Note: the PDK is modified. The flow below ran on ASAP7 with modified .lib files, in which the cells' delays, pin capacitances and power were randomly rescaled. The results are therefore not those of the original ASAP7. The other PDK files (.lef, .gds, wire RC) are unchanged.

===== src/rtl/sisa_mem_arb_pkg.sv =====
// Shared types and constants for the memory port arbiter.
// Both the top and the timeout counter import these.
package sisa_mem_arb_pkg;

  typedef enum logic [1:0] {IDLE, BUSY, RESP} arb_state_t;
  typedef enum logic {OWN_IF, OWN_D} owner_t;

  localparam int DEFAULT_TIMEOUT = 255;
  localparam int STARVE_W        = 3;

endpackage


===== src/rtl/arb_timeout_counter.sv =====
// Clearable, enabled up-counter for the BUSY-phase timeout.
// tc_o marks the TIMEOUT-th enabled cycle since the last clear.
module arb_timeout_counter
  import sisa_mem_arb_pkg::*;
#(
  parameter int TIMEOUT = DEFAULT_TIMEOUT
) (
  input  logic clk,
  input  logic reset,
  input  logic clr,
  input  logic en,
  output logic tc_o
);

  localparam int CNT_W = $clog2(TIMEOUT + 1);

  logic [CNT_W-1:0] cnt_q, cnt_d;

  // Saturates at TIMEOUT so a stray enable can never wrap back to terminal count.
  always_comb begin
    cnt_d = cnt_q;
    if (clr)
      cnt_d = '0;
    else if (en && (cnt_q != CNT_W'(TIMEOUT)))
      cnt_d = cnt_q + 1'b1;
  end

  always_ff @(posedge clk or posedge reset) begin
    if (reset) cnt_q <= '0;
    else       cnt_q <= cnt_d;
  end

  assign tc_o = (cnt_q == CNT_W'(TIMEOUT - 1));

endmodule


===== src/rtl/mem_port_arbiter.sv =====
// Arbitrates the single memory slave port between instruction fetch and load/store,
// with D-over-IF priority, a starvation guard and a per-transaction timeout.
module mem_port_arbiter
  import sisa_mem_arb_pkg::*;
#(
  parameter int ADDR_W     = 32,
  parameter int DATA_W     = 32,
  parameter int MAX_STARVE = 4,
  parameter int TIMEOUT    = DEFAULT_TIMEOUT
) (
  input  logic                  clk,
  input  logic                  reset,
  input  logic                  if_req,
  input  logic [ADDR_W-1:0]     if_addr,
  output logic                  if_ack,
  output logic                  if_err,
  output logic [DATA_W-1:0]     if_rdata,
  input  logic                  d_req,
  input  logic                  d_we,
  input  logic [ADDR_W-1:0]     d_addr,
  input  logic [DATA_W-1:0]     d_wdata,
  input  logic [DATA_W/8-1:0]   d_be,
  output logic                  d_ack,
  output logic                  d_err,
  output logic [DATA_W-1:0]     d_rdata,
  output logic                  m_valid,
  output logic                  m_we,
  output logic [ADDR_W-1:0]     m_addr,
  output logic [DATA_W-1:0]     m_wdata,
  output logic [DATA_W/8-1:0]   m_be,
  input  logic                  m_ack,
  input  logic [DATA_W-1:0]     m_rdata,
  output logic [STARVE_W-1:0]   starve_cnt_o
);

  localparam int BE_W = DATA_W / 8;

  arb_state_t          state_q, state_d;
  owner_t              owner_q, owner_d;
  logic [STARVE_W-1:0] starve_q, starve_d;
  logic                if_ack_q, if_ack_d, if_err_q, if_err_d;
  logic                d_ack_q, d_ack_d, d_err_q, d_err_d;
  logic [DATA_W-1:0]   if_rdata_q, if_rdata_d, d_rdata_q, d_rdata_d;
  logic                m_valid_q, m_valid_d, m_we_q, m_we_d;
  logic [ADDR_W-1:0]   m_addr_q, m_addr_d;
  logic [DATA_W-1:0]   m_wdata_q, m_wdata_d;
  logic [BE_W-1:0]     m_be_q, m_be_d;
  logic                grant_d, tmo_clr, tmo_tc;

  // IF is forced only when it is actually waiting and D has used up its allowance.
  assign grant_d = d_req && !(if_req && (starve_q == STARVE_W'(MAX_STARVE)));

  always_comb begin
    state_d    = state_q;
    owner_d    = owner_q;
    starve_d   = starve_q;
    if_ack_d   = 1'b0;
    if_err_d   = 1'b0;
    d_ack_d    = 1'b0;
    d_err_d    = 1'b0;
    if_rdata_d = if_rdata_q;
    d_rdata_d  = d_rdata_q;
    m_valid_d  = m_valid_q;
    m_we_d     = m_we_q;
    m_addr_d   = m_addr_q;
    m_wdata_d  = m_wdata_q;
    m_be_d     = m_be_q;
    tmo_clr    = 1'b0;
    case (state_q)
      IDLE: begin
        if (!if_req) starve_d = '0;
        if (grant_d) begin
          owner_d   = OWN_D;
          m_we_d    = d_we;
          m_addr_d  = d_addr;
          m_wdata_d = d_wdata;
          m_be_d    = d_be;
          if (if_req && (starve_q != STARVE_W'(MAX_STARVE)))
            starve_d = starve_q + 1'b1;
        end else if (if_req) begin
          owner_d   = OWN_IF;
          m_we_d    = 1'b0;
          m_addr_d  = if_addr;
          m_wdata_d = '0;
          m_be_d    = '1;
          starve_d  = '0;
        end
        if (grant_d || if_req) begin
          m_valid_d = 1'b1;
          tmo_clr   = 1'b1;
          state_d   = BUSY;
        end
      end
      BUSY: begin
        // A completing ack beats a timeout reached in the same cycle.
        if (m_ack || tmo_tc) begin
          m_valid_d = 1'b0;
          state_d   = RESP;
          if (owner_q == OWN_D) begin
            d_ack_d   = 1'b1;
            d_err_d   = !m_ack;
            d_rdata_d = (m_ack && !m_we_q) ? m_rdata : '0;
          end else begin
            if_ack_d   = 1'b1;
            if_err_d   = !m_ack;
            if_rdata_d = m_ack ? m_rdata : '0;
          end
        end
      end
      default: state_d = IDLE;
    endcase
  end

  always_ff @(posedge clk or posedge reset) begin
    if (reset) begin
      state_q    <= IDLE;
      owner_q    <= OWN_IF;
      starve_q   <= '0;
      if_ack_q   <= 1'b0;
      if_err_q   <= 1'b0;
      d_ack_q    <= 1'b0;
      d_err_q    <= 1'b0;
      if_rdata_q <= '0;
      d_rdata_q  <= '0;
      m_valid_q  <= 1'b0;
      m_we_q     <= 1'b0;
      m_addr_q   <= '0;
      m_wdata_q  <= '0;
      m_be_q     <= '0;
    end else begin
      state_q    <= state_d;
      owner_q    <= owner_d;
      starve_q   <= starve_d;
      if_ack_q   <= if_ack_d;
      if_err_q   <= if_err_d;
      d_ack_q    <= d_ack_d;
      d_err_q    <= d_err_d;
      if_rdata_q <= if_rdata_d;
      d_rdata_q  <= d_rdata_d;
      m_valid_q  <= m_valid_d;
      m_we_q     <= m_we_d;
      m_addr_q   <= m_addr_d;
      m_wdata_q  <= m_wdata_d;
      m_be_q     <= m_be_d;
    end
  end

  arb_timeout_counter #(.TIMEOUT(TIMEOUT)) u_tmo (
    .clk   (clk),
    .reset (reset),
    .clr   (tmo_clr),
    .en    (state_q == BUSY),
    .tc_o  (tmo_tc)
  );

  assign if_ack       = if_ack_q;
  assign if_err       = if_err_q;
  assign if_rdata     = if_rdata_q;
  assign d_ack        = d_ack_q;
  assign d_err        = d_err_q;
  assign d_rdata      = d_rdata_q;
  assign m_valid      = m_valid_q;
  assign m_we         = m_we_q;
  assign m_addr       = m_addr_q;
  assign m_wdata      = m_wdata_q;
  assign m_be         = m_be_q;
  assign starve_cnt_o = starve_q;

endmodule


===== config.mk =====
export PLATFORM = asap7
export DESIGN_NAME = mem_port_arbiter
export DESIGN_NICKNAME = d
export VERILOG_FILES = /design/src/rtl/sisa_mem_arb_pkg.sv /design/src/rtl/arb_timeout_counter.sv /design/src/rtl/mem_port_arbiter.sv
export SDC_FILE = /design/constraint.sdc
export NUM_CORES = 1
export LEC_CHECK = 0
export ABC_AREA = 1
export BC_NLDM_LIB_FILES = /design/modified/asap7sc7p5t_AO_RVT_FF_nldm_211120.lib /design/modified/asap7sc7p5t_INVBUF_RVT_FF_nldm_220122.lib /design/modified/asap7sc7p5t_OA_RVT_FF_nldm_211120.lib /design/modified/asap7sc7p5t_SIMPLE_RVT_FF_nldm_211120.lib /design/modified/asap7sc7p5t_SEQ_RVT_FF_nldm_220123.lib
export BUFFER_PORTS_ARGS = -buffer_cell BUFx2_ASAP7_75t_R
export CAP_MARGIN = 25
export CORE_MARGIN = 0.75
export CORE_UTILIZATION = 57
export CORNER = BC
export CTS_CLUSTER_DIAMETER = 50
export DETAILED_ROUTE_END_ITERATION = 7
export PLACE_DENSITY = 0.88
export SLEW_MARGIN = 20
export SYNTH_ARGS = -nofsm -noshare
export SYNTH_HDL_FRONTEND = slang
export SYNTH_SLANG_ARGS = --single-unit

===== constraint.sdc =====
# times in ps, capacitances in fF
create_clock -name clk -period 1600 [get_ports clk]
set_input_delay 160 -clock clk [delete_from_list [all_inputs] [get_ports clk]]
set_output_delay 160 -clock clk [all_outputs]
set_load 0.5 [all_outputs]

===== asap7_excerpts/config.mk =====
# From asap7/config.mk (excerpt)
# A value set with ?= is a default, which the design's own settings replace.
export DONT_USE_CELLS          = *x1p*_ASAP7* *xp*_ASAP7*
export DONT_USE_CELLS          += SDF* ICG*
export MIN_ROUTING_LAYER       ?= M2
export MIN_CLK_ROUTING_LAYER   ?= M4
export MAX_ROUTING_LAYER       ?= M7

===== asap7_excerpts/tech.lef =====
# From asap7/lef/asap7_tech_1x_201209.lef (excerpt)
LAYER M2
  TYPE ROUTING ;
  DIRECTION HORIZONTAL ;
  WIDTH 0.018 ;
  PITCH 0.045 0.036 ;
END M2
LAYER M3
  TYPE ROUTING ;
  DIRECTION VERTICAL ;
  PITCH 0.036 ;
  WIDTH 0.018 ;
END M3
LAYER M4
  TYPE ROUTING ;
  DIRECTION HORIZONTAL ;
  PITCH 0.048 ;
  WIDTH 0.024 ;
END M4
LAYER M5
  TYPE ROUTING ;
  DIRECTION VERTICAL ;
  PITCH 0.048 ;
  WIDTH 0.024 ;
END M5
LAYER M6
  TYPE ROUTING ;
  DIRECTION HORIZONTAL ;
  PITCH 0.064 ;
  WIDTH 0.032 ;
END M6
LAYER M7
  TYPE ROUTING ;
  DIRECTION VERTICAL ;
  PITCH 0.064 ;
  WIDTH 0.032 ;
  TYPE ROUTING ;
  DIRECTION VERTICAL ;
END M7
# From asap7/lef/asap7sc7p5t_28_R_1x_220121a.lef (excerpt)
SITE asap7sc7p5t
  CLASS CORE ;
  SIZE 0.054 BY 0.270 ;
END asap7sc7p5t

===== asap7_excerpts/setRC.tcl =====
# From asap7/setRC.tcl (excerpt)
# kohm/um and fF/um, for estimates until the routed wires are extracted.
set_layer_rc -layer M2 -resistance 4.62311E-02 -capacitance 1.84542E-01
set_layer_rc -layer M3 -resistance 3.63251E-02 -capacitance 1.53955E-01
set_layer_rc -layer M4 -resistance 2.03083E-02 -capacitance 1.89434E-01
set_layer_rc -layer M5 -resistance 1.93005E-02 -capacitance 1.71593E-01
set_layer_rc -layer M6 -resistance 1.18619E-02 -capacitance 1.76146E-01
set_layer_rc -layer M7 -resistance 1.25311E-02 -capacitance 1.47030E-01
set_wire_rc -signal -resistance 3.23151E-02 -capacitance 1.73323E-01
set_wire_rc -clock -resistance 5.13971E-02 -capacitance 1.44549E-01

===== asap7_excerpts/modified/cells.lib =====
/* modified .lib: these are not the original PDK's values */
/* Excerpt of the modified library that the flow read. It holds, for a selection of cell families,
   the type with the most total area after synthesis of run 1. It also covers part of the worst
   setup path after synthesis of run 1. Delay tables are given for some arcs of that path, cut to
   the rows and columns near its slews and loads. Where several tables fit an arc's edges, the
   slowest sets its delay; tables that set no delay on this path are left out. The other tables are
   samples, cut to their first index points. All files have the units and conditions of the first.
   Other cells, attributes and tables are omitted. */
/* /design/modified/asap7sc7p5t_AO_RVT_FF_nldm_211120.lib (modified) */
library (asap7sc7p5t_AO_RVT_FF_nldm_211120) {
  delay_model : table_lookup;
  capacitive_load_unit (1,ff);
  leakage_power_unit : "1pW";
  time_unit : "1ps";
  voltage_unit : "1V";
  input_threshold_pct_fall : 50;
  input_threshold_pct_rise : 50;
  nom_voltage : 0.77;
  output_threshold_pct_fall : 50;
  output_threshold_pct_rise : 50;
  slew_lower_threshold_pct_fall : 10;
  slew_lower_threshold_pct_rise : 10;
  slew_upper_threshold_pct_fall : 90;
  slew_upper_threshold_pct_rise : 90;
  lu_table_template (delay_template_7x7_x1) {
    variable_1 : input_net_transition;
    variable_2 : total_output_net_capacitance;
  }
  cell (AO21x1_ASAP7_75t_R) {
    area : 0.08748;
    leakage_power () {
      value : 77.9143;
    }
    pin (Y) {
      direction : output;
      function : "(A1 * A2) + (B)";
      max_capacitance : 46.08;
      timing () {
        related_pin : "A1";
        timing_sense : positive_unate;
        timing_type : combinational;
        cell_rise (delay_template_7x7_x1) {
          index_1 ("5, 10, 20");
          index_2 ("0.72, 1.44, 2.88");
          values ( \
            "13.7822, 16.3247, 20.8787", \
            "14.7635, 17.3102, 21.8581", \
            "16.3883, 18.9815, 23.5779" \
          );
        }
      }
    }
    pin (A1) {
      direction : input;
      capacitance : 0.76261;
    }
    pin (A2) {
      direction : input;
      capacitance : 0.780033;
    }
    pin (B) {
      direction : input;
      capacitance : 0.780389;
    }
  }
}
/* /design/modified/asap7sc7p5t_INVBUF_RVT_FF_nldm_220122.lib (modified) */
library (asap7sc7p5t_INVBUF_RVT_FF_nldm_211120) {
  lu_table_template (delay_template_7x7_x1) {
    variable_1 : input_net_transition;
    variable_2 : total_output_net_capacitance;
  }
  power_lut_template (power_template_7x7_x1) {
    variable_1 : input_transition_time;
    variable_2 : total_output_net_capacitance;
  }
  cell (BUFx2_ASAP7_75t_R) {
    area : 0.0729;
    leakage_power () {
      value : 139.166;
    }
    pin (Y) {
      direction : output;
      function : "A";
      max_capacitance : 92.16;
      timing () {
        related_pin : "A";
        timing_sense : positive_unate;
        timing_type : combinational;
        cell_fall (delay_template_7x7_x1) {
          index_1 ("10, 20, 40, 80");
          index_2 ("11.52, 23.04, 46.08");
          values ( \
            "32.4466, 48.076, 79.1351", \
            "36.0366, 51.6574, 82.737", \
            "41.9569, 57.5976, 88.6517", \
            "50.1998, 65.799, 96.8041" \
          );
        }
      }
    }
    pin (A) {
      direction : input;
      capacitance : 0.496256;
    }
  }
  cell (BUFx3_ASAP7_75t_R) {
    area : 0.08748;
    pin (Y) {
      direction : output;
      function : "A";
      max_capacitance : 92.16;
      timing () {
        related_pin : "A";
        timing_sense : positive_unate;
        timing_type : combinational;
        cell_fall (delay_template_7x7_x1) {
          index_1 ("5, 10, 20");
          index_2 ("5.76, 11.52, 23.04");
          values ( \
            "19.1424, 24.7078, 35.2362", \
            "21.0081, 26.5756, 37.1199", \
            "24.5874, 30.1697, 40.7056" \
          );
        }
      }
    }
    pin (A) {
      direction : input;
      capacitance : 0.596421;
    }
  }
  cell (INVx1_ASAP7_75t_R) {
    area : 0.04374;
    leakage_power () {
      value : 35.8778;
    }
    pin (Y) {
      direction : output;
      function : "!A";
      max_capacitance : 46.08;
      timing () {
        related_pin : "A";
        timing_sense : negative_unate;
        timing_type : combinational;
        cell_rise (delay_template_7x7_x1) {
          index_1 ("5, 10, 20");
          index_2 ("0.72, 1.44, 2.88");
          values ( \
            "7.92801, 10.9425, 16.8454", \
            "10.1841, 13.5095, 19.3858", \
            "13.377, 17.7941, 24.7544" \
          );
        }
      }
      internal_power () {
        related_pin : "A";
        rise_power (power_template_7x7_x1) {
          index_1 ("5, 10");
          index_2 ("0.72, 1.44, 2.88");
          values ( \
            "0.157675, 0.162391, 0.16626", \
            "0.151814, 0.154652, 0.157525" \
          );
        }
      }
    }
    pin (A) {
      direction : input;
      capacitance : 0.834134;
    }
  }
}
/* /design/modified/asap7sc7p5t_OA_RVT_FF_nldm_211120.lib (modified) */
library (asap7sc7p5t_OA_RVT_FF_nldm_211120) {
  lu_table_template (delay_template_7x7_x1) {
    variable_1 : input_net_transition;
    variable_2 : total_output_net_capacitance;
  }
  power_lut_template (power_template_7x7_x1) {
    variable_1 : input_transition_time;
    variable_2 : total_output_net_capacitance;
  }
  cell (OA21x2_ASAP7_75t_R) {
    area : 0.10206;
    pin (Y) {
      direction : output;
      function : "(A1 * B) + (A2 * B)";
      max_capacitance : 92.16;
      timing () {
        related_pin : "A1";
        timing_sense : positive_unate;
        timing_type : combinational;
        cell_fall (delay_template_7x7_x1) {
          index_1 ("5, 10");
          index_2 ("1.44, 2.88, 5.76");
          values ( \
            "15.9695, 18.3059, 22.177", \
            "16.9723, 19.3039, 23.1772" \
          );
        }
      }
    }
    pin (A1) {
      direction : input;
      capacitance : 0.766763;
    }
    pin (A2) {
      direction : input;
      capacitance : 0.804128;
    }
    pin (B) {
      direction : input;
      capacitance : 0.789038;
    }
  }
  cell (OAI21x1_ASAP7_75t_R) {
    area : 0.11664;
    leakage_power () {
      value : 122.71;
    }
    pin (Y) {
      direction : output;
      function : "(!A1 * !A2) + (!B)";
      max_capacitance : 46.08;
      internal_power () {
        related_pin : "B";
        when : "(!A1 * A2)";
        rise_power (power_template_7x7_x1) {
          index_1 ("5, 10");
          index_2 ("0.72, 1.44");
          values ( \
            "0.60973, 0.62152", \
            "0.595605, 0.602719" \
          );
        }
      }
    }
    pin (A1) {
      direction : input;
      capacitance : 1.53662;
    }
    pin (A2) {
      direction : input;
      capacitance : 1.33786;
    }
    pin (B) {
      direction : input;
      capacitance : 1.70982;
    }
  }
  cell (OAI22x1_ASAP7_75t_R) {
    area : 0.1458;
    pin (Y) {
      direction : output;
      function : "(!A1 * !A2) + (!B1 * !B2)";
      max_capacitance : 46.08;
      timing () {
        related_pin : "B2";
        timing_sense : negative_unate;
        timing_type : combinational;
        when : "(A1 * A2 * !B1)";
        cell_rise (delay_template_7x7_x1) {
          index_1 ("20, 40, 80, 160");
          index_2 ("0.72, 1.44");
          values ( \
            "12.5798, 14.6472", \
            "16.301, 18.9621", \
            "21.6028, 24.9577", \
            "29.3698, 33.5557" \
          );
        }
      }
    }
    pin (A1) {
      direction : input;
      capacitance : 1.48507;
    }
    pin (A2) {
      direction : input;
      capacitance : 1.65564;
    }
    pin (B1) {
      direction : input;
      capacitance : 1.36944;
    }
    pin (B2) {
      direction : input;
      capacitance : 1.54908;
    }
  }
}
/* /design/modified/asap7sc7p5t_SIMPLE_RVT_FF_nldm_211120.lib (modified) */
library (asap7sc7p5t_SIMPLE_RVT_FF_nldm_250407) {
  lu_table_template (delay_template_7x7) {
    variable_1 : input_net_transition;
    variable_2 : total_output_net_capacitance;
  }
  cell (AND2x2_ASAP7_75t_R) {
    area : 0.08748;
    cell_leakage_power : 122.462;
    leakage_power () {
      value : 122.462;
    }
    pin (Y) {
      direction : output;
      function : "(A * B)";
      max_capacitance : 92.16;
      timing () {
        related_pin : "A";
        timing_sense : positive_unate;
        timing_type : combinational;
        cell_rise (delay_template_7x7) {
          index_1 ("5, 10");
          index_2 ("1.44, 2.88, 5.76");
          values ( \
            "15.3928, 18.0285, 22.5751", \
            "16.4202, 19.0534, 23.594" \
          );
        }
      }
    }
    pin (A) {
      direction : input;
      capacitance : 0.639046;
    }
    pin (B) {
      direction : input;
      capacitance : 0.652022;
    }
  }
  cell (NAND2x1_ASAP7_75t_R) {
    area : 0.08748;
    cell_leakage_power : 93.4692;
    leakage_power () {
      value : 93.4692;
    }
    pin (Y) {
      direction : output;
      function : "(!A) + (!B)";
      max_capacitance : 46.08;
      timing () {
        related_pin : "A";
        timing_sense : negative_unate;
        timing_type : combinational;
        cell_rise (delay_template_7x7) {
          index_1 ("5, 10");
          index_2 ("0.72, 1.44");
          values ( \
            "10.7018, 13.4649", \
            "12.9637, 15.7433" \
          );
        }
      }
    }
    pin (A) {
      direction : input;
      capacitance : 0.917133;
    }
    pin (B) {
      direction : input;
      capacitance : 0.918467;
    }
  }
  cell (NOR2x1_ASAP7_75t_R) {
    area : 0.08748;
    cell_leakage_power : 51.8364;
    leakage_power () {
      value : 51.8364;
    }
    pin (Y) {
      direction : output;
      function : "(!A * !B)";
      max_capacitance : 46.08;
      timing () {
        related_pin : "A";
        timing_sense : negative_unate;
        timing_type : combinational;
        cell_rise (delay_template_7x7) {
          index_1 ("5, 10");
          index_2 ("0.72, 1.44, 2.88");
          values ( \
            "10.2966, 13.1634, 18.7704", \
            "12.1461, 15.1044, 20.7394" \
          );
        }
      }
    }
    pin (A) {
      direction : input;
      capacitance : 1.27464;
    }
    pin (B) {
      direction : input;
      capacitance : 1.2919;
    }
  }
  cell (OR4x1_ASAP7_75t_R) {
    area : 0.10206;
    cell_leakage_power : 102.435;
    leakage_power () {
      value : 102.435;
    }
    pin (Y) {
      direction : output;
      function : "(A) + (B) + (C) + (D)";
      max_capacitance : 46.08;
      timing () {
        related_pin : "A";
        timing_sense : positive_unate;
        timing_type : combinational;
        cell_rise (delay_template_7x7) {
          index_1 ("5, 10");
          index_2 ("0.72, 1.44, 2.88");
          values ( \
            "9.96841, 12.0266, 15.8866", \
            "11.3927, 13.4534, 17.3247" \
          );
        }
      }
    }
    pin (A) {
      direction : input;
      capacitance : 0.827732;
    }
    pin (B) {
      direction : input;
      capacitance : 0.773193;
    }
    pin (C) {
      direction : input;
      capacitance : 0.771541;
    }
    pin (D) {
      direction : input;
      capacitance : 0.794358;
    }
  }
  cell (TIEHIx1_ASAP7_75t_R) {
    area : 0.04374;
    cell_leakage_power : 0.873494;
    leakage_power () {
      value : 0.873494;
    }
    pin (H) {
      direction : output;
      function : "1";
    }
  }
}
/* /design/modified/asap7sc7p5t_SEQ_RVT_FF_nldm_220123.lib (modified) */
library (asap7sc7p5t_SEQ_RVT_FF_nldm_220123) {
  lu_table_template (delay_template_7x7) {
    variable_1 : input_net_transition;
    variable_2 : total_output_net_capacitance;
  }
  power_lut_template (passive_power_template_7x1) {
    variable_1 : input_transition_time;
  }
  cell (DFFASRHQNx1_ASAP7_75t_R) {
    area : 0.37908;
    leakage_power () {
      value : 341.301;
    }
    pin (QN) {
      direction : output;
      function : "IQN";
      max_capacitance : 46.08;
      timing () {
        related_pin : "CLK";
        timing_sense : non_unate;
        timing_type : rising_edge;
        cell_rise (delay_template_7x7) {
          index_1 ("5, 10");
          index_2 ("0.72, 1.44");
          values ( \
            "39.1605, 42.9043", \
            "40.7665, 44.5211" \
          );
        }
      }
    }
    pin (CLK) {
      direction : input;
      capacitance : 0.538373;
      internal_power () {
        when : "(!D * !RESETN * !SETN * !QN)";
        rise_power (passive_power_template_7x1) {
          index_1 ("5, 10");
          values ( \
            "0.48837, 0.481304" \
          );
        }
      }
    }
    pin (D) {
      direction : input;
      capacitance : 0.667069;
    }
    pin (RESETN) {
      direction : input;
      capacitance : 0.859113;
    }
    pin (SETN) {
      direction : input;
      capacitance : 1.24597;
    }
    ff (IQN,IQNN) {
      clear : "!SETN";
      clocked_on : "CLK";
      next_state : "!D";
      preset : "!RESETN";
    }
  }
}

(results with the modified .lib)
## Word-level counts from Yosys, hierarchy flattened

Cells that the tools add are included.

| word-level totals | value |
|---|---|
| bits in registers | 152 |
| input port bits | 138 |
| output and inout bits | 141 |
| logic and storage cells | 81 |

| cells by class | value |
|---|---|
| add/subtract/negate cells | 2 |
| equality and inequality tests | 7 |
| mux-type cells | 37 |
| bitwise operators | 1 |
| reductions and logical operators | 19 |

Operators with widths:

| kind | number |
|---|---|
| 32-bit 2-to-1 mux | 6 |
| 1-bit 2-to-1 mux | 19 |
| 8-bit 2-to-1 mux | 2 |
| 3-bit 2-to-1 mux | 4 |
| 3-bit AND reduction | 3 |
| 8-bit by 1-bit adder with 8-bit output (second input constant) | 1 |
| 8-bit equality test (second input constant) | 1 |
| 4-bit 2-to-1 mux | 2 |
| 8-bit inequality test (second input constant) | 1 |
| 2-bit nonzero test | 3 |
| 1-bit logical AND | 5 |
| 2-bit 2-to-1 mux | 2 |
| 2-bit inequality test (second input constant) | 2 |
| 2-bit case mux with 2 select lines | 1 |
| 2-bit AND reduction | 2 |
| 3-bit by 1-bit adder with 3-bit output (second input constant) | 1 |
| 3-bit equality test (second input constant) | 1 |
| 1-bit zero test | 3 |
| 3-bit inequality test (second input constant) | 1 |
| 2-bit by 1-bit equality test with 1-bit output (second input constant) | 1 |
| 2-bit zero test | 1 |
| 1-bit logical OR | 2 |
| 1-bit case mux with 2 select lines | 1 |
| 1-bit inverter | 1 |

## Logic depth before layout (Yosys ltp)

Gate-level depths: netlist of run 1.

| logic depth | value |
|---|---|
| depth in word-level cells | 8 |
| gate-level depth with buffers | 8 |
| gate-level depth less buffers | 7 |

## Cells and area by module

From an unflattened synthesis of run 1, not the netlist that was laid out.

| unflattened totals | value |
|---|---|
| cell total of the unflattened synthesis | 909 |
| area total of the unflattened synthesis | 125.024 um^2 |

By module, submodules not included:

| module | times used | cells each | area each (um^2) | seq. area each (um^2) |
|---|---|---|---|---|
| mem_port_arbiter | 1 | 840 | 115.998 | 54.588 |
| arb_timeout_counter | 1 | 69 | 9.025 | 3.033 |

## Worst setup path after synthesis of run 1

OpenSTA, ideal clock, no wires.

| timing path | value |
|---|---|
| path kind | input to register |
| from | in d_req |
| to | reg m_addr_q[0] (netlist: m_addr[0]) |
| library setup time | 17.0 ps |
| arrival time | 277.5 ps |
| data required time | 1583.0 ps |
| setup slack | 1305.5 ps |
| cell stages on the path | 5 |
| buffers on the path | 3 |
| path through | OA21x2 -> BUFx3 -> BUFx3 -> BUFx2 -> OAI22x1 |

| on the way | value |
|---|---|
| cells in the longest elaborated chain, start to end | 3 |
| elaborated cells on any way between the ends | 4 |
| those cells by class | mux: 1; reduce/logical: 3 |

RTL lines:

| item | line | source |
|---|---|---|
| start: declaration | mem_port_arbiter.sv:18 | `input logic d_req,` |
| 1-bit logical AND (*) | mem_port_arbiter.sv:51 | `assign grant_d = d_req && !(if_req && (starve_q == STARVE_W'(MAX_STARVE)));` |
| 2-bit nonzero test (no line) | n/a |  |
| 2-bit AND reduction (no line) | n/a |  |
| end signal: assignment | mem_port_arbiter.sv:142 | `m_addr_q <= m_addr_d;` |
| end: declaration | mem_port_arbiter.sv:45 | `logic [ADDR_W-1:0] m_addr_q, m_addr_d;` |

Every way passes the cells marked *; elsewhere a longest branch is shown, timed or not.
A chain may end at the register's enable or synchronous reset.

## Worst setup path after layout of run 1

| timing path | value |
|---|---|
| from | reg owner_q |
| to | reg d_err_q (netlist: d_err) |

| on the way | value |
|---|---|
| cells in the longest elaborated chain, start to end | 3 |

RTL lines:

| item | line | source |
|---|---|---|
| start: declaration | mem_port_arbiter.sv:39 | `owner_t owner_q, owner_d;` |
| start signal: assignment | mem_port_arbiter.sv:132 | `owner_q <= owner_d;` |
| 1-bit 2-to-1 mux | mem_port_arbiter.sv:99 | `if (owner_q == OWN_D) begin` |
| 1-bit 2-to-1 mux | mem_port_arbiter.sv:96 | `if (m_ack \|\| tmo_tc) begin` |
| 1-bit 2-to-1 mux | mem_port_arbiter.sv:69 | `case (state_q)` |
| net d_err_d | mem_port_arbiter.sv:42 | `logic d_ack_q, d_ack_d, d_err_q, d_err_d;` |
| end signal: assignment | mem_port_arbiter.sv:137 | `d_err_q <= d_err_d;` |
| end: declaration | mem_port_arbiter.sv:42 |  |

The timed path passes the listed nets, and every way through them passes these cells.

## Cells and area after synthesis of run 1, for the excerpt's cell types

Cells by type:

| library cell | number | area of all instances (um^2) |
|---|---|---|
| DFFASRHQNx1 | 152 | 57.620 |
| OAI21x1 | 136 | 15.863 |
| INVx1 | 218 | 9.535 |
| OAI22x1 | 32 | 4.666 |
| AND2x2 | 42 | 3.674 |
| NAND2x1 | 41 | 3.587 |
| AO21x1 | 38 | 3.324 |
| NOR2x1 | 38 | 3.324 |
| OR4x1 | 32 | 3.266 |
| BUFx2 | 22 | 1.604 |
| BUFx3 | 13 | 1.137 |
| OA21x2 | 11 | 1.123 |
| TIEHIx1 | 1 | 0.044 |
| types not in the excerpt (14) | 37 | 5.453 |
| all cells | 813 | 114.220 |

## Cell delays on the worst setup path before layout of run 1

OpenSTA, ideal clock, no wires.

| launch | value |
|---|---|
| path kind | input to register |
| arrival at the input port | 160.0 ps |

Arc by arc:

| library cell | arc | transitions | slew at the input (ps) | fanout | load capacitance (fF) | arc delay (ps) |
|---|---|---|---|---|---|---|
| OA21x2 | A1 to Y | fall to fall | 0.0 | 1 | 0.60 | 13.6 |
| BUFx3 | A to Y | fall to fall | 5.7 | 7 | 5.92 | 19.6 |
| BUFx3 | A to Y | fall to fall | 15.1 | 10 | 8.98 | 26.0 |
| BUFx2 | A to Y | fall to fall | 20.9 | 10 | 15.29 | 41.4 |
| OAI22x1 | B2 to Y | fall to rise | 46.9 | 1 | 0.67 | 17.0 |

| end of the path | value |
|---|---|
| arrival time | 277.5 ps |
| data required time | 1583.0 ps |
| setup slack | 1305.5 ps |

(results with the modified .lib)
==> summary.txt, run 1 <==
Setup path
  – Reg2reg start: owner_q
  – Crit path kind: reg2reg
  – Crit path from: owner_q
  – Setup crit start kind: flop
  – Crit path capture: d_err
  – Worst-path cell with the longest stage delay: NAND3x2
  – Most used cell, CP: BUFx3
  – WP data required: 1659 ps
  – Reg-to-reg slack, setup: 1116 ps
  – Crit path DAT: 543 ps
  – Worst Path Max Fanout: 34
  – Max stage delay on crit path: 133 ps
  – Critical Path End Type: flop
  – Reg2reg end: d_err
  – CP cell instances: BUFx3 > INVx2 > NAND3x2 > BUFx3 > NOR2x1
  – Worst r2r path cells: 5

Placed design
  – Post-DP HPWL: 1.82 mm
  – Placer Congestion: 0.572
  – Port buffer count: 278
  – Placed cell area: 140 um2
  – Placed Instances: 1306

Layout
  – Most used cells in the layout excluding fill and tap cells: BUFx2 (278), INVx1 (216), DFFASRHQNx1 (152), TIEHIx1 (152), OAI21x1 (136)
  – Final Non-Filler Cells: 1337
  – Design area: 146 um2
  – Fillers: 968
  – Multi-input gate area: 41.5 um2
  – FF/Latch Area: 57.6 um2
  – N_diodes: 0
  – Utilization after layout: 73.5%
  – Area added between synthesis and finish: 27.9%
  – Share of post-route cells with drive strength above 1: 31.4%
  – Most common cell after layout, fill and taps aside: BUFx2
  – Final net count: 1359

Detailed routing
  – DRC viols: 0
  – DR WL/cell: 1.82 um
  – Drt total wl: 2.44 mm
  – Detail Route Antenna Nets: 0
  – DRT Pass-1 Iters: 3
  – First-iteration detailed-routing DRC count: 296
  – DR vias: 8485
  – Vias/cell: 6.35

Logic synthesis
  – Synth top area cells: DFFASRHQNx1 (50%), OAI21x1 (14%), INVx1 (8.3%)
  – Cell taking the most area after synthesis: DFFASRHQNx1
  – Post-Syn Area: 114 um2
  – Post-Syn Area per Cell: 0.140 um2
  – Netlist cell types: 27
  – Cells after Synth: 813
  – Share of the synthesized area in the top cell type: 50.4%
  – Sequential area share after synthesis: 50.4%
  – FF+latch count, synth: 152
  – Synthesis Warnings: 1

Clock tree
  – Longest Clk Path Bufs: 2
  – Worst skew pair latency: 69 ps
  – TritonCTS Sinks: 152
  – Cts hold-fix bufs: 0
  – CTS H-tree depth: 4
  – CTS clk-pin slew, worst paths: 14 ps
  – CTS Root Cell: BUFx4
  – Postcts setup bufs: 0
  – TritonCTS clock tree: done
  – Post-CTS Resized: 0
  – CTS buffer count: 17

Timing
  – Final Critical Period: 484 ps
  – Post-Route Setup TNS: 0 ps
  – Worst-Margin Slew: 257 ps
  – Hold Vio Cnt, Final: 0
  – Final setup fails: 0
  – Period utilization: 30.3%
  – Worst Clk Skew: 3.77 ps
  – Maximum clock rate: 2.07 GHz
  – Worst rel slew slack: 19.8%
  – RSZ-0062 raised after global routing: false
  – Slew Limit Fails: 0

Global routing
  – First-pass GRT wire length: 3.90 mm
  – Number of global-route vias before repair: 8156
  – Largest net degree at the start of global routing: 93
  – Grt ovf: 0
  – Total GRT Usage: 12.3%

Floorplan
  – Initial cell density of the core: 57.5%
  – Die Span X: 15.7 um
  – Row cnt: 52
  – Ports: 279
  – Area of the core: 199 um2
  – Die Ht: 15.7 um
  – Die area: 245 um2

Run
  – Maximum Capacitance Violations: 0

Pwr
  – Pwr dens: 6850 mW/mm2
  – Pleak: 0.0977 uW
  – Worst-case vdd ir drop: 2470 uV

Run status
  – Outcome: completed

Worst hold path
  – Hold WC Path Type: reg2reg
==> cells by family after synthesis <==
logic type | synth area share, %
flops | 50.4
simple gates | 13.6
buf+inv | 13.2
other cells | 0.0383
compound gates | 22.7
==> Yosys cell counts, drive strengths merged <==
| cell | number |
|---|---|
| INV | 222 |
| DFFASRHQN | 152 |
| OAI21 | 136 |
| BUF | 48 |
| NAND2 | 44 |
| AND2 | 43 |
| NOR2 | 40 |
| AO21 | 38 |
| OAI22 | 32 |
| OR4 | 32 |
| OA21 | 11 |
| AND3 | 6 |
| OA22 | 4 |
| AO32 | 1 |
| AOI211 | 1 |
| AOI21 | 1 |
| NAND3 | 1 |
| TIEHI | 1 |
==> area by class of cell <==
| cell class | count | share of cell area, % |
|---|---|---|
| sequential | 152 | 39.5 |
| multi-input combinational | 390 | 28.4 |
| timing repair buffer | 286 | 14.8 |
| inverter | 222 | 6.74 |
| tie | 152 | 4.55 |
| clock buffer | 29 | 3.89 |
| tap | 104 | 2.08 |
| clock inverter | 2 | 0.110 |
==> worst max-delay path, delay by kind of cell, from the launching register on <==
kind,cells,cell delay (ps)
flops,1,41
buf+inv,3,258
simple gates,2,156
==> power breakdown <==
group	total [uW]	leakage, uW	switching [uW]	internal (uW)
sequential	389	0.0303	53.7	335
clock	205	0.00875	55.9	149
combinational	407	0.0587	194	213
total	1000	0.0977	304	697
==> per-stage QoR <==
stage | setup WS (ps) | hold slack [ps] | total power, uW
floorplan | 965 | 40.1 | 682
global placement | 1115 | 41.0 | 791
detailed placement | 1126 | 41.2 | 798
CTS | 1121 | 41.4 | 1000
global route | 1097 | 42.0 | 1030
finish | 1116 | 41.3 | 1000
==> worst min path at each step <==
stage,start,slack (ps),depth (start not counted),end
detailed placement,if_rdata[24],41,1,if_rdata[24]
global placement,if_rdata[22],41,1,if_rdata[22]
finish,if_rdata[24],41,1,if_rdata[24]
floorplan,if_rdata[30],40,1,if_rdata[30]
CTS,if_rdata[24],41,1,if_rdata[24]
global route,if_rdata[24],42,1,if_rdata[24]
==> layer usage <==
layer	wire [um]	vias up	part of all wire [%]	global-route usage, %
M1	-	3175	-	-
M2	787	4424	32	27.6
M3	1160	700	48	23.8
M4	325	186	13	4.17
M5	161	0	6.6	5.28
M6	0	0	0	0
M7	0	-	0	0
==> sequential cells by signal, indices dropped and copies added (netlist names) <==
signal and cells:
m_addr 32, m_valid 1, d_ack 1, d_err 1, if_err 1, d_rdata 32, u_tmo.cnt_q 8, starve_cnt_o 3
state_q 2, m_be 4, owner_q 1, m_we 1, m_wdata 32, if_ack 1, if_rdata 32
Note: power is estimated with default switching activity, not from simulation.
==> run 2: changes to the inputs <==
Settings changed: CORE_UTILIZATION 57 to 48, PLACE_DENSITY 0.88 to 0.79.
Clock period 1600 ps to 392 ps, I/O delays scaled along.
(results with the modified .lib)
==> run 2 against run 1 <==
  * The flow now finishes with violations (negative hold slack)
  * First-iteration DRC count fell by 30%
  * Non-clock buffer count rose by 210
  * Count of clock-buffer cells in the layout shrank 6
  * Critical endpoint is now m_wdata[31]
  * Register-to-register slack got worse by 1000 ps
  * Combinational power rose to 4.6 times the previous value
  * Final cell count rose by 16%
  * Global-route usage about the same
  * Routed wire length is 17% higher
  * Via count rose by 14%
  * Core utilization is 4.3 points lower
  * Final area up 10%
  * Highest routed layer unchanged
==> summary.txt, run 2 (same netlist as run 1, synthesis figures left out) <==
Run status
  – Outcome: finished, violations left
  – Failing checks: negative hold slack

Clock tree
  – Worst skew pair latency: 68 ps
  – TritonCTS clock tree: done
  – TritonCTS Sinks: 152
  – Post-CTS Resized: 0
  – Longest Clk Path Bufs: 2
  – CTS buffer count: 17
  – CTS H-tree depth: 4
  – Postcts setup bufs: 0
  – CTS Root Cell: BUFx4
  – CTS clk-pin slew, worst paths: 15 ps

Pwr
  – Pleak: 0.112 uW
  – Worst-case vdd ir drop: 9570 uV
  – Logic pwr share: 44.2%
  – Clock power share: 18.0%
  – Pwr dens: 26100 mW/mm2
  – Sw frac: 30.9%
  – Seq pwr share: 37.8%
  – Int Pwr: 2910 uW
  – NetSw: 1300 uW

Timing
  – Period utilization: 76.0%
  – Final setup fails: 0
  – Worst rel slew slack: 12.3%
  – Post-Route Setup TNS: 0 ps
  – Slew Limit Fails: 0
  – Hold Vio Cnt, Final: 12
  – Worst-Margin Slew: 281 ps
  – Maximum clock rate: 3.36 GHz
  – RSZ-0062 raised after global routing: false
  – Setup ws final: 94.1 ps
  – Final Critical Period: 298 ps
  – Worst Clk Skew: 4.01 ps
  – Fin Hold WS: -2.67 ps

Setup path
  – Setup crit start kind: flop
  – Crit path DAT: 360 ps
  – Critical Path End Type: flop
  – WP data required: 454 ps
  – Worst Path Max Fanout: 77
  – Crit path kind: reg2reg
  – Reg-to-reg slack, setup: 94 ps

Placed design
  – Port buffer count: 278
  – Placer Congestion: 0.555
  – Post-DP HPWL: 1.86 mm
  – Placed Instances: 1322
  – Pre-CTS setup slack: 126 ps

Layout
  – N_diodes: 0
  – Final Non-Filler Cells: 1556
  – Fillers: 1086
  – Most used cells in the layout excluding fill and tap cells: BUFx2 (480), INVx1 (216), DFFASRHQNx1 (152), TIEHIx1 (152), OAI21x1 (136)
  – Area added between synthesis and finish: 41.1%
  – Share of post-route cells with drive strength above 1: 41.4%
  – Most common cell after layout, fill and taps aside: BUFx2
  – Final net count: 1569

Global routing
  – Largest net degree at the start of global routing: 78
  – Total GRT Usage: 12.2%
  – Grt ovf: 0
  – Number of global-route vias before repair: 9396
  – First-pass GRT wire length: 4.50 mm

Floorplan
  – Die Ht: 16.9 um
  – Ports: 279
  – Row cnt: 56
  – Die Span X: 16.9 um
  – Die area: 286 um2
  – Area of the core: 233 um2
  – Initial cell density of the core: 49.1%

Detailed routing
  – DR WL/cell: 1.83 um
  – First-iteration detailed-routing DRC count: 208
  – Drt total wl: 2.84 mm
  – DRT Pass-1 Iters: 4
  – Detail Route Antenna Nets: 0
  – Vias/cell: 6.19
  – DR vias: 9639
  – DRC viols: 0

Worst hold path
  – Hold WC Path Type: in2async

Run
  – Maximum Capacitance Violations: 0
[run 2: through the flow]
| stage | total power (uW) | instance area (um2) | utilization [%] |
|---|---|---|---|
| global route | 4320 | 161 | 69.3 |
| detailed placement | 3270 | 141 | 60.7 |
| CTS | 4180 | 161 | 69.3 |
| floorplan | 2780 | 121 | - |
| finish | 4210 | 161 | 69.3 |
| global placement | 3260 | 141 | 60.5 |
[run 2: power groups by stage]
stage,combinational [uW],clock [uW],sequential [uW]
6_report,1860,758,1590
3_3_place_gp,1650,0,1600
4_1_cts,1830,763,1590
2_1_floorplan,1190,0,1590
3_5_place_dp,1670,0,1610
5_1_grt,1930,781,1600
[run 2: routing by layer]
layer / global-route usage, % / wire (um) / vias to the layer above
M7: 0 / 0 / -
M6: 0 / 0 / 0
M5: 4.55 / 160 / 0
M4: 3.68 / 332 / 177
M3: 25.2 / 1430 / 768
M2: 26.8 / 922 / 5098
M1: - / - / 3596
[run 2: what timing repair did]
action	4_1_cts	5_1_grt
endpoints found under the hold margin	127	0
hold buffers	202	0
setup endpoints to repair	0	0
[run 2: path summary, 6_finish.rpt]
path,from,endpoint,cells past startpoint
worst min-delay path,reset,d_rdata[11],2
worst max-delay path,state_q[1],m_wdata[31],5
worst min register to register,if_rdata[26],if_rdata[26],1
worst max register to register,state_q[1],m_wdata[31],5
max in group asynchronous,reset,m_addr[30],3
min in group clk,m_rdata[19],d_rdata[19],4
[run 2: area by class of cell]
type / instances / area, um2 / share of cell area (%)
clock buffer: 23 / 4.64 / 2.88
clock inverter: 9 / 0.656 / 0.407
inverter: 222 / 9.87 / 6.12
multi-input combinational: 390 / 41.5 / 25.8
sequential: 152 / 57.6 / 35.7
tap: 112 / 3.27 / 2.03
tie: 152 / 6.65 / 4.12
timing repair buffer: 496 / 37.0 / 22.9
[run 2: worst max-delay path, stage by stage (launching register included)]
cell and delay, ps:
DFFASRHQNx1 49, AND2x2 24, OA21x2 27, BUFx6f 39, NOR2x1 41, AO21x1 29
==> run 3: changes to the inputs <==
Settings changed: ABC_AREA 1 to 0, CORE_UTILIZATION 48 to 47.
Clock period 392 ps to 240 ps, I/O delays scaled along.
(results with the modified .lib)
==> run 3 against run 2 <==
  * The flow now finishes without violations
  * Core utilization rose by 3.3 points
  * Routed wire length fell by 0.74%
  * Sequential cell count did not move
  * Largest power group unchanged
==> summary.txt, run 3 <==
Detailed routing
  – M2 Wirelength: 848 um
  – Vias/cell: 6.45
  – DR WL/cell: 1.91 um
  – Drt total wl: 2.82 mm
  – DR vias: 9552
  – M3 routed WL: 1.43 mm
  – DR WL M4: 429 um
  – First-iteration detailed-routing DRC count: 233
  – DRC viols: 0
  – DRT Pass-1 Iters: 4
  – Detail Route Antenna Nets: 0

Setup path
  – Worst path bufs/invs: 1
  – WP data required: 306 ps
  – Family with the most delay on the worst path: simple AND/OR/NAND/NOR gates
  – Crit path kind: reg2reg
  – Worst-path cell with the longest stage delay: DFFASRHQNx1
  – Crit path DAT: 299 ps
  – Max stage delay on crit path: 58 ps
  – CP cell instances: OR4x2 > OA31x2 > OR2x6 > AO32x1 > BUFx2
  – Critical Path End Type: flop
  – Setup crit start kind: flop
  – Worst Path Max Fanout: 33

Clock tree
  – Worst skew pair latency: 70 ps
  – CTS H-tree depth: 4
  – CTS Root Cell: BUFx4
  – CTS clk-pin slew, worst paths: 16 ps
  – CTS buffer count: 17
  – TritonCTS clock tree: done
  – Longest Clk Path Bufs: 2
  – Post-CTS Resized: 0
  – TritonCTS Sinks: 152

Run
  – Maximum Capacitance Violations: 0

Logic synthesis
  – Cells after Synth: 654
  – Post-Syn Area: 101 um2
  – Ys async rst share: 100%
  – Most frequent cell after synthesis: DFFASRHQNx1
  – Post-Syn Area per Cell: 0.154 um2
  – Netlist cell types: 35
  – Post-synth top flop: DFFASRHQNx1
  – Synthesis Warnings: 1
  – Sequential area share after synthesis: 57.2%
  – Post-synth top cells: DFFASRHQNx1 (152), INVx1 (148), OR3x1 (71), AO32x1 (67), OAI21x1 (37)
  – Cell taking the most area after synthesis: DFFASRHQNx1
  – FF+latch count, synth: 152
  – Share of the synthesized area in the top cell type: 57.2%
  – Synth top area cells: DFFASRHQNx1 (57%), AO32x1 (7.8%), INVx1 (6.4%)

Timing
  – Worst rel slew slack: 67.1%
  – Period utilization: 97.1%
  – Setup ws final: 6.95 ps
  – Hold Vio Cnt, Final: 0
  – Final Critical Period: 233 ps
  – Worst Clk Skew: 4.81 ps
  – Final setup fails: 0
  – Maximum clock rate: 4.29 GHz
  – Worst-Margin Slew: 105 ps
  – Slew Limit Fails: 0
  – Post-Route Setup TNS: 0 ps
  – RSZ-0062 raised after global routing: false

Global routing
  – Total GRT Usage: 12.6%
  – Grt ovf: 0
  – First-pass GRT wire length: 4.31 mm
  – Number of global-route vias before repair: 8993
  – Largest net degree at the start of global routing: 44

Layout
  – Fillers: 903
  – N_diodes: 0
  – Area added between synthesis and finish: 53.7%
  – Most used cells in the layout excluding fill and tap cells: BUFx2 (554), DFFASRHQNx1 (152), TIEHIx1 (152)
  – Most common cell after layout, fill and taps aside: BUFx2
  – Utilization after layout: 72.6%
  – Final Non-Filler Cells: 1481
  – Final net count: 1498
  – Share of post-route cells with drive strength above 1: 49.7%

Placed design
  – Placer Congestion: 0.575
  – Port buffer count: 278
  – Pre-CTS setup slack: 22.6 ps
  – Post-DP HPWL: 1.76 mm
  – Placed Instances: 1172

Floorplan
  – Die area: 261 um2
  – Die Ht: 16.1 um
  – Initial cell density of the core: 47.2%
  – Area of the core: 213 um2
  – Row cnt: 54
  – Ports: 279
  – Die Span X: 16.1 um

Run status
  – Outcome: completed

Pwr
  – Worst-case vdd ir drop: 10900 uV
  – Total Power: 6450 uW
  – Pwr dens: 41600 mW/mm2
  – Pleak: 0.111 uW

Worst hold path
  – Hold WC Path Type: in2reg
-- run 3: cell count changes in the layout (fill, tap and decap cells not counted), sizes merged, moves of 4 or more --
cell / previous run / this run
AND2: 43 / 5
AO21: 38 / 9
AO32: 1 / 67
BUF: 519 / 608
INV: 231 / 164
NAND2: 44 / 36
NOR2: 40 / 3
OA21: 11 / 6
OA211: 0 / 36
OA22: 4 / 0
OAI21: 136 / 37
OAI22: 32 / 0
OR3: 0 / 72
OR4: 32 / 6
-- run 3: path summary, 6_finish.rpt --
kind	startpoint	end	slack, ps	cells after the start
worst max-delay path	u_tmo.cnt_q[5]	if_rdata[22]	7	5
worst min-delay path	m_rdata[22]	d_rdata[22]	3	5
worst max register to register	u_tmo.cnt_q[5]	if_rdata[22]	7	5
worst min register to register	d_rdata[1]	d_rdata[1]	42	1
max in group asynchronous	reset	m_wdata[27]	151	5
min in group asynchronous	reset	if_rdata[5]	4	4
-- run 3: power breakdown --
| part | total, uW | internal, uW | switching [uW] |
|---|---|---|---|
| clock | 1210 | 777 | 436 |
| sequential | 2460 | 2210 | 251 |
| combinational | 2770 | 1700 | 1080 |
-- run 3: cell type report --
class | instances | area (um2) | share of cell area, %
clock buffers | 20 | 4.16 | 2.68
flip-flops and latches | 152 | 57.6 | 37.2
tie cells | 152 | 6.65 | 4.29
multi-input cells | 296 | 31.2 | 20.2
well taps | 108 | 3.15 | 2.03
inverters | 153 | 6.93 | 4.47
repair buffers | 588 | 43.9 | 28.3
clock inverters | 12 | 1.30 | 0.838
-- run 3: layer usage --
layer,global-route usage [%],vias up
M7,0,-
M6,0,0
M5,3.59,4
M4,6.10,150
M3,26.1,924
M2,26.4,5014
M1,-,3460
-- run 3: metrics by stage --
step | hold WS [ps] | instance area, um2
after floorplan | 29.7 | 107
after global placement | 41.1 | 129
after detailed placement | 41.6 | 129
after CTS | -8.13 | 152
after global routing | 0.229 | 155
final | 3.38 | 155
-- run 3: logic make-up (layout without fill, tap and decap cells) --
logic type             count (synthesis)  after routing  synth area share, %
and+or+nand+nor                      137            137                 12.5
DFF                                  152            152                 57.2
AOI/OAI and AO/OA                    159            159                 18.5
buffers and inverters                205            773                 11.8
other                                  1            152               0.0434
-- run 3: tightest hold or removal path, delay by kind of cell --
family                 cells  cell delay (ps)
AO/OA/AOI/OAI              1                6
AND/OR/NAND/NOR            1               14
buffers and inverters      3               43
-- run 3: timing repair --
action,4_1_cts,5_1_grt
setup buffers,0,1
hold buffers,242,34
endpoints found under the setup margin,0,27
endpoints found under the hold margin,171,40
